File: src/rtl/pipe_stall_ctrl_pkg.sv
// Shared definitions for the pipeline stall/flush sequencer: FSM state encoding,
// the NOP word that a flushed IF/ID register holds, and the control-bundle presets.
package pipe_stall_ctrl_pkg;

  typedef enum logic [1:0] {
    S_RUN      = 2'b00,
    S_LU_STALL = 2'b01,
    S_MEM_WAIT = 2'b10,
    S_ERR      = 2'b11
  } state_e;

  // sll $0,$0,0 -- what IF/ID is cleared to when ifid_flush is raised.
  localparam logic [31:0] NOP_INSTR = 32'h0000_0000;

  typedef struct packed {
    logic pc_wr;
    logic ifid_wr;
    logic ifid_flush;
    logic idex_bubble;
    logic exmem_hold;
  } ctrl_t;

  localparam ctrl_t CTRL_RUN = '{pc_wr: 1'b1, ifid_wr: 1'b1, ifid_flush: 1'b0,
                                 idex_bubble: 1'b0, exmem_hold: 1'b0};
  localparam ctrl_t CTRL_FREEZE = '{pc_wr: 1'b0, ifid_wr: 1'b0, ifid_flush: 1'b0,
                                    idex_bubble: 1'b0, exmem_hold: 1'b1};
  localparam ctrl_t CTRL_BUBBLE = '{pc_wr: 1'b0, ifid_wr: 1'b0, ifid_flush: 1'b0,
                                    idex_bubble: 1'b1, exmem_hold: 1'b0};
  localparam ctrl_t CTRL_FLUSH = '{pc_wr: 1'b1, ifid_wr: 1'b1, ifid_flush: 1'b1,
                                   idex_bubble: 1'b1, exmem_hold: 1'b0};

  // Register $0 is hard-wired, so a load targeting it never creates a dependency.
  function automatic logic reg_dep(input logic [4:0] dst, input logic [4:0] src);
    return (dst != 5'd0) && (dst == src);
  endfunction

endpackage

File: src/rtl/pipe_stall_ctrl_load_use.sv
// Combinational load-use hazard detector: a load in EX whose destination is
// read by the instruction currently in ID.
module load_use_detect
  import pipe_stall_ctrl_pkg::*;
(
  input  logic [4:0] ifid_rs_i,
  input  logic [4:0] ifid_rt_i,
  input  logic       ifid_uses_rt_i,
  input  logic [4:0] idex_rt_i,
  input  logic       idex_mem_read_i,
  output logic       lu_o
);

  logic rs_dep;
  logic rt_dep;

  assign rs_dep = reg_dep(idex_rt_i, ifid_rs_i);
  assign rt_dep = ifid_uses_rt_i & reg_dep(idex_rt_i, ifid_rt_i);
  assign lu_o   = idex_mem_read_i & (rs_dep | rt_dep);

endmodule

File: src/rtl/pipe_stall_ctrl.sv
// Central stall/flush sequencer for the 5-stage pipeline: one prioritised FSM
// (miss > taken branch > load-use) with a saturating stall-cycle counter.
module pipe_stall_ctrl
  import pipe_stall_ctrl_pkg::*;
#(
  parameter int LU_CYCLES = 1,
  parameter int WAIT_MAX  = 16,
  parameter int CNT_W     = 16
) (
  input  logic             clk,
  input  logic             rst,
  input  logic [4:0]       ifid_rs,
  input  logic [4:0]       ifid_rt,
  input  logic             ifid_uses_rt,
  input  logic [4:0]       idex_rt,
  input  logic             idex_mem_read,
  input  logic             exmem_br_take,
  input  logic             dmem_req,
  input  logic             dmem_ready,
  output logic             pc_wr,
  output logic             ifid_wr,
  output logic             ifid_flush,
  output logic             idex_bubble,
  output logic             exmem_hold,
  output logic             err,
  output logic [CNT_W-1:0] stall_cnt
);

  localparam int              WC_W      = $clog2(WAIT_MAX);
  localparam logic [1:0]      LU_LAST   = 2'(LU_CYCLES - 1);
  localparam logic [WC_W-1:0] WAIT_LAST = WC_W'(WAIT_MAX - 1);

  state_e           state_q, state_d;
  logic [1:0]       lu_cnt_q, lu_cnt_d;
  logic [WC_W-1:0]  wait_cnt_q, wait_cnt_d;
  logic [CNT_W-1:0] stall_cnt_q;
  ctrl_t            ctrl;
  logic             err_c;
  logic             lu;
  logic             miss;

  load_use_detect u_load_use_detect (
    .ifid_rs_i      (ifid_rs),
    .ifid_rt_i      (ifid_rt),
    .ifid_uses_rt_i (ifid_uses_rt),
    .idex_rt_i      (idex_rt),
    .idex_mem_read_i(idex_mem_read),
    .lu_o           (lu)
  );

  assign miss = dmem_req & ~dmem_ready;

  always_comb begin
    // NOTE: every signal driven here gets a default first, so no path can infer a latch.
    state_d    = state_q;
    lu_cnt_d   = lu_cnt_q;
    wait_cnt_d = wait_cnt_q;
    ctrl       = CTRL_RUN;
    err_c      = 1'b0;

    unique case (state_q)
      S_RUN: begin
        if (miss) begin
          ctrl       = CTRL_FREEZE;
          state_d    = S_MEM_WAIT;
          wait_cnt_d = WC_W'(1);
        end else if (exmem_br_take) begin
          ctrl = CTRL_FLUSH;
        end else if (lu) begin
          ctrl = CTRL_BUBBLE;
          if (LU_CYCLES > 1) begin
            state_d  = S_LU_STALL;
            lu_cnt_d = 2'd1;
          end
        end
      end

      S_LU_STALL: begin
        // Remaining bubbles are abandoned on a miss or flush; RUN re-checks lu afterwards.
        if (miss) begin
          ctrl       = CTRL_FREEZE;
          state_d    = S_MEM_WAIT;
          wait_cnt_d = WC_W'(1);
          lu_cnt_d   = 2'd0;
        end else if (exmem_br_take) begin
          ctrl     = CTRL_FLUSH;
          state_d  = S_RUN;
          lu_cnt_d = 2'd0;
        end else begin
          ctrl = CTRL_BUBBLE;
          if (lu_cnt_q == LU_LAST) begin
            state_d  = S_RUN;
            lu_cnt_d = 2'd0;
          end else begin
            lu_cnt_d = lu_cnt_q + 2'd1;
          end
        end
      end

      S_MEM_WAIT: begin
        if (!dmem_ready) begin
          ctrl = CTRL_FREEZE;
          if (wait_cnt_q == WAIT_LAST) begin
            state_d = S_ERR;
          end else begin
            wait_cnt_d = wait_cnt_q + WC_W'(1);
          end
        end else begin
          // Hold drops in the completing cycle, so the front end proceeds as in RUN.
          state_d    = S_RUN;
          wait_cnt_d = '0;
          if (exmem_br_take) begin
            ctrl = CTRL_FLUSH;
          end else if (lu) begin
            ctrl = CTRL_BUBBLE;
          end
        end
      end

      S_ERR: begin
        ctrl  = CTRL_FREEZE;
        err_c = 1'b1;
      end
    endcase

    // Reset overrides the decode immediately, independent of the hazard inputs.
    if (rst) begin
      ctrl  = CTRL_RUN;
      err_c = 1'b0;
    end
  end

  // NOTE: only control registers exist here, so all of them are async-reset and
  // sequential state is written with non-blocking assignments.
  always_ff @(posedge clk or posedge rst) begin
    if (rst) begin
      state_q     <= S_RUN;
      lu_cnt_q    <= '0;
      wait_cnt_q  <= '0;
      stall_cnt_q <= '0;
    end else begin
      state_q    <= state_d;
      lu_cnt_q   <= lu_cnt_d;
      wait_cnt_q <= wait_cnt_d;
      if (!ctrl.pc_wr && (stall_cnt_q != '1)) begin
        stall_cnt_q <= stall_cnt_q + CNT_W'(1);
      end
    end
  end

  assign pc_wr       = ctrl.pc_wr;
  assign ifid_wr     = ctrl.ifid_wr;
  assign ifid_flush  = ctrl.ifid_flush;
  assign idex_bubble = ctrl.idex_bubble;
  assign exmem_hold  = ctrl.exmem_hold;
  assign err         = err_c;
  assign stall_cnt   = stall_cnt_q;

endmodule

File: config.mk
export PLATFORM = asap7
export DESIGN_NAME = pipe_stall_ctrl
export DESIGN_NICKNAME = d
export VERILOG_FILES = /design/src/rtl/pipe_stall_ctrl_pkg.sv /design/src/rtl/pipe_stall_ctrl_load_use.sv /design/src/rtl/pipe_stall_ctrl.sv
export SDC_FILE = /design/constraint.sdc
export NUM_CORES = 1
export LEC_CHECK = 0
export BUFFER_PORTS_ARGS = -buffer_cell BUFx4_ASAP7_75t_R
export CORE_ASPECT_RATIO = 1.1
export CORE_UTILIZATION = 45
export CORNER = BC
export CTS_BUF_LIST = BUFx8_ASAP7_75t_R BUFx16f_ASAP7_75t_R
export DETAILED_ROUTE_END_ITERATION = 16
export PLACE_DENSITY = 0.84
export SYNTH_ARGS = -nofsm -noshare
export SYNTH_HDL_FRONTEND = slang
export SYNTH_SLANG_ARGS = --single-unit
File: constraint.sdc
# times in ps, capacitances in fF
create_clock -name clk -period 250 [get_ports clk]
set_clock_uncertainty 20 [all_clocks]
set_input_delay 37.5 -clock clk [delete_from_list [all_inputs] [get_ports clk]]
set_output_delay 37.5 -clock clk [all_outputs]
set_load 1 [all_outputs]
==> flow_summary_export.csv, run 1 <==
group,metric,value,unit
placement,post_dp_cell_area,30.8,µm²
cells_and_area,final_nets,273,
yosys,synth_comb_area_leader,"simple AND/OR/NAND/NOR gates",
critical_path,worst_setup_path_start_kind,"flop",
sta,slew_violations,0,
sta,fin_ws,5.70,ps
pwr,p_per_area,22100,nW/µm²
sta,setup_viol,0,
die,fp.dieW,8.80,µm
yosys,postSynth.asyncResetShare,100,%
sta,grt_setup_unrepaired,"yes",
die,dieArea,83.4,µm²
critical_path,crit_required,193,ps
clock_tree,cts.sinks,24,
placement,gp_congestion,0.505,
placement,io_buffers,43,
cells_and_area,antenna_cells,0,
critical_path,cp-end-kind,"primary output",
yosys,ys_seq_elements,24,
yosys,yosysSeqAreaShare,39.8,%
yosys,yosysWarningCount,1,
critical_path,worstPathArrival,187,ps
die,start_util,46.5,%
cells_and_area,post_route_cells_drive_above_1_share,41.0,%
clock_tree,clock_latency,35,ps
die,rows,27,
die,design.core.area,49.2,µm²
pwr,vdd_drop_max,5.64,mV
yosys,synth_adder_area_share,0,%
cells_and_area,stdcell_area,31.9,µm²
global_routing,grt_pass1_wl,736,µm
sta,final.setup.tns,0,ps
placement,pre_cts_ws,-2.59,ps
clock_tree,clockBufferDepth,2,
pwr,leakage,18.7,nW
min_path,min_path_type,"input pin to flop",
global_routing,grt_max_degree,25,
cells_and_area,fillers,243,
pwr,power,706,µW
route,m4WireLength,38,µm
run,cap_violations,0,
sta,tightest_slew,56.8,ps
route,ant_nets,0,
critical_path,r2r-end,"stall_cnt[5]",
route,drt-pass1-iter-count,2,
die,io_pins,44,
sta,maxSlewHeadroom,82.2,%
cells_and_area,syn_to_final_growth,39.6,%
route,wirelength_m2,139,µm
route,num_vias,1767,
yosys,synth-simple-area-share,22.7,%
placement,dp.cells,293,
global_routing,track_usage,6.81,%
yosys,ys_types,32,
yosys,synth_ff_type,"DFFASRHQNx1",
clock_tree,cts_tree,"built",
min_path,hold_depth,3,
yosys,synthXorXnorAreaFrac,15.0,%
yosys,synthTopCellsByArea,"DFFASRHQNx1, XNOR2x2, INVx1, AND3x1, OAI21x1",
yosys,yosysTopAreaCell,"DFFASRHQNx1",
placement,hpwl,351,µm
clock_tree,cts_inserted_buffers,3,
critical_path,crit_fanout,5,
route,drt_iter0_drc,24,
route,finalWirelength,433,µm
yosys,synth_top_cell_area_share,39.8,%
yosys,synth_compound_area_share,14.5,%
yosys,synth.most_common_cell,"INVx1",
route,wl_m3,235,µm
clock_tree,hold_buffers,0,
yosys,syn_inst,163,
yosys,synthTopCellsByCount,"INVx1, DFFASRHQNx1, XNOR2x2",
min_path,worst_hold_path.endpoint,"lu_cnt_q[1]",
sta,clock.fmax,4.09,GHz
critical_path,r2r_slack,11,ps
cells_and_area,final-instance-count-excl-fill,303,
run_status,status,"complete, no violations",
sta,hold_slack,14.5,ps
clock_tree,clock_tree.root_cell,"BUFx8",
clock_tree,htreeDepth,1,
route,drc,0,
critical_path,crit_type,"flop to primary output",
critical_path,r2r_cells,5,
sta,post-route-period-util,97.7,%
min_path,worstHoldStart,"exmem_br_take",
route,routed_via_density,5.83,
route,wl_per_cell,1.43,µm
clock_tree,clk_pin_slew,12,ps
sta,finalHoldViolCount,0,
global_routing,grt_pass1_vias,1759,
yosys,syn_avg_cell_area,0.140,µm²
global_routing,grt-ovfl-total,0,
yosys,netlist_area,22.9,µm²
cells_and_area,utilization,64.9,%
critical_path,r2r-start,"stall_cnt[4]",
sta,fin_crit,244,ps
die,die_y,9.48,µm
-- report_power, final --
part | internal (mW) | switching, mW | total [mW]
clock | 0.0547 | 0.0435 | 0.0982
sequential | 0.206 | 0.0481 | 0.254
combinational | 0.214 | 0.140 | 0.354
total | 0.474 | 0.231 | 0.706
-- placed cells by master (no fill, tap or decap), types with 4 or more instances in the layout --
master       Yosys  final
OA21x2           4      4
BUFx3            3     20
NOR2x1           7      7
BUFx4            0     43
TIEHIx1          1     24
NAND2x1          7      7
OR5x1            6      6
OAI21x1          7      7
AND2x2           5      5
INVx1           30     30
OR4x1            6      6
DFFASRHQNx1     24     24
XNOR2x2         13     13
AND3x1          10     10
OR3x1            7      7
-- cell type report --
| cell class | count | area [µm²] | area share [%] |
|---|---|---|---|
| tie cells | 24 | 1.05 | 3.29 |
| multi-input cells | 102 | 12.0 | 37.4 |
| inverters | 32 | 1.46 | 4.56 |
| clock buffers | 3 | 0.525 | 1.64 |
| flip-flops and latches | 24 | 9.10 | 28.5 |
| repair buffers | 64 | 6.28 | 19.7 |
| well taps | 54 | 1.57 | 4.93 |
-- critical path, stage by stage, from the launching register on --
cell	delay [ps]
DFFASRHQNx1	45
BUFx3	18
AO21x1	18
AND2x2	17
AOI221x1	13
BUFx6f	16
INVx4	6
BUFx4	18
-- flip-flops by register name (all words and copies together) (netlist names) --
signal,count
state_q,2
wait_cnt_q,4
lu_cnt_q,2
stall_cnt,16
-- timing repair --
action,CTS,global route
setup buffers,4,3
cloned,0,0
pin swaps,0,2
resized for setup,0,1
endpoints found under the setup margin,2,2
-- worst max path at each step --
stage                     slack (ps)            end  depth (start not counted)    startpoint
after global placement           0.6  stall_cnt[11]                          9    idex_rt[1]
after detailed placement          -3  stall_cnt[11]                          9    idex_rt[1]
final                              6        ifid_wr                          7    state_q[1]
after floorplan                    8   stall_cnt[5]                          6  stall_cnt[1]
after CTS                          2        ifid_wr                          7    state_q[1]
after global routing            -0.9        ifid_wr                          7    state_q[1]
-- cell families (layout without fill, tap and decap cells) --
logic type,Yosys count,in the layout
AO/OA/AOI/OAI,26,26
XOR/XNOR,21,21
buffers and inverters,36,99
flip-flops,24,24
other,1,24
AND/OR/NAND/NOR,55,55
-- layer usage --
metal | track usage (%) | part of all wire [%] | vias to the layer above
M4 | 2.28 | 8.8 | 24
M7 | 0 | 0 | -
M3 | 15.7 | 54 | 102
M5 | 2.36 | 4.4 | 0
M1 | - | - | 691
M2 | 12.5 | 32 | 950
M6 | 0 | 0 | 0
Power figures use the tool's default switching activity.
==> run 2, diff against run 1 <==
Settings changed: CTS_BUF_LIST BUFx8_ASAP7_75t_R BUFx16f_ASAP7_75t_R to BUFx16f_ASAP7_75t_R, CTS_CLUSTER_SIZE set to 16.
==> flow_summary_export.csv, run 2 (synthesis gave the netlist of run 1 again) <==
group,metric,value,unit
pwr,p_switching,241,µW
global_routing,grt_max_degree,25,
pwr,clockPowerShare,20.9,%
cells_and_area,final-instance-count-excl-fill,302,
die,io_pins,44,
min_path,hold_depth,3,
critical_path,worstPathArrival,185,ps
die,die_y,9.48,µm
sta,finalHoldViolCount,0,
clock_tree,cts.sinks,24,
run_status,status,"complete, no violations",
global_routing,grt-ovfl-total,0,
cells_and_area,final_nets,272,
cells_and_area,utilization,65.6,%
placement,gp_congestion,0.505,
die,rows,27,
min_path,min_path_type,"input pin to flop",
critical_path,cp-end-kind,"primary output",
sta,slew_violations,0,
pwr,vdd_drop_max,5.63,mV
clock_tree,cts-resized-gates,0,
placement,io_buffers,43,
clock_tree,clock_tree.root_cell,"BUFx16f",
critical_path,crit_fanout,4,
run,cap_violations,0,
global_routing,grt_pass1_wl,735,µm
clock_tree,cts_tree,"built",
clock_tree,clock_latency,29,ps
placement,dp.cells,293,
cells_and_area,largest_register_ffs,16,
pwr,seqPwrFrac,33.1,%
die,fp.dieW,8.80,µm
route,routed_via_density,5.87,
cells_and_area,layout_commonest_cell,"BUFx4",
route,drc,0,
die,design.core.area,49.2,µm²
critical_path,r2r_cells,5,
clock_tree,cts_inserted_buffers,3,
clock_tree,clockBufferDepth,2,
cells_and_area,fillers,234,
route,ant_nets,0,
sta,grt_setup_unrepaired,"no",
pwr,switching_share,31.2,%
clock_tree,clk_pin_slew,8,ps
cells_and_area,syn_to_final_growth,41.1,%
sta,fin_crit,243,ps
cells_and_area,final_cell_mix,"BUFx4, INVx1, DFFASRHQNx1, TIEHIx1, BUFx3",
pwr,leakage,19.0,nW
sta,clock.fmax,4.12,GHz
pwr,p_per_area,23900,nW/µm²
route,finalWirelength,439,µm
sta,post-route-period-util,97.2,%
sta,tightest_slew,55.7,ps
pwr,power,770,µW
global_routing,track_usage,6.86,%
sta,maxSlewHeadroom,82.6,%
route,num_vias,1773,
sta,setup_viol,0,
placement,hpwl,351,µm
cells_and_area,antenna_cells,0,
cells_and_area,post_route_cells_drive_above_1_share,40.7,%
global_routing,grt_pass1_vias,1762,
route,drt-pass1-iter-count,2,
pwr,intPower,530,µW
clock_tree,hold_buffers,0,
critical_path,worst_setup_path_start_kind,"input pin",
critical_path,crit_type,"input pin to primary output",
route,drt_iter0_drc,22,
route,wl_per_cell,1.45,µm
pwr,combPwrFrac,46.0,%
die,start_util,46.5,%
die,dieArea,83.4,µm²
clock_tree,htreeDepth,1,
critical_path,crit_required,193,ps
run 2: cell count changes in the layout (fill, tap and decap cells not counted), sizes merged:
cell	change
BUF	-1
run 2: area by class of cell:
cell class / instances / area [µm²] / area share [%]
Clock buffer: 3 / 0.962 / 2.98
Inverter: 32 / 1.44 / 4.47
Multi-Input combinational cell: 102 / 12.0 / 37.0
Sequential cell: 24 / 9.10 / 28.2
Tap cell: 54 / 1.57 / 4.88
Tie cell: 24 / 1.05 / 3.25
Timing Repair Buffer: 63 / 6.20 / 19.2
run 2: worst max-delay path, stage by stage:
cell and delay, ps:
BUFx4 19, XOR2x1 17, OR5x1 31, OA31x2 22
BUFx3 14, OAI21x1 8, AND3x1 18, BUFx4 18
run 2: path summary, 6_finish.rpt:
path | from | to | slack, ps
setup / recovery | idex_rt[1] | idex_bubble | 7
hold / removal | exmem_br_take | lu_cnt_q[1] | 21
hold reg to reg | wait_cnt_q[3] | wait_cnt_q[3] | 23
max in group asynchronous | rst | stall_cnt[1] | 168
min in group asynchronous | rst | state_q[1] | 24
setup reg to reg | stall_cnt[4] | stall_cnt[5] | 11
run 2: stage by stage:
stage	hold WS (ps)	cell area [µm²]	setup slack, ps	TNS [ps]
floorplan	20.1	23.9	8.46	0
global placement	22.3	30.8	0.639	0
detailed placement	22.5	30.8	-2.59	-2.59
CTS	19.4	31.8	0.776	0
global route	20.9	32.3	0.219	0
finish	20.6	32.3	7.06	0
run 2: power by group through the flow:
stage / combinational [mW] / sequential (mW) / clock, mW
after global placement: 0.335 / 0.255 / 0
final: 0.354 / 0.255 / 0.161
after floorplan: 0.186 / 0.265 / 0
after detailed placement: 0.340 / 0.257 / 0
after CTS: 0.343 / 0.254 / 0.162
after global routing: 0.367 / 0.258 / 0.167
run 2: timing repair:
item                       in CTS  in global routing
setup buffers                   1                  5
pin swaps                       0                  1
setup endpoints to repair       2                  2
gates cloned                    0                  0
run 2: routing by layer:
layer	vias to the layer above	part of all wire (%)	track usage [%]	wire length, µm
M1	688	-	-	-
M6	0	0	0	0
M4	26	9.6	2.43	42
M5	0	4.6	2.68	20
M7	-	0	0	0
M2	955	32	12.4	140
M3	104	54	15.6	236
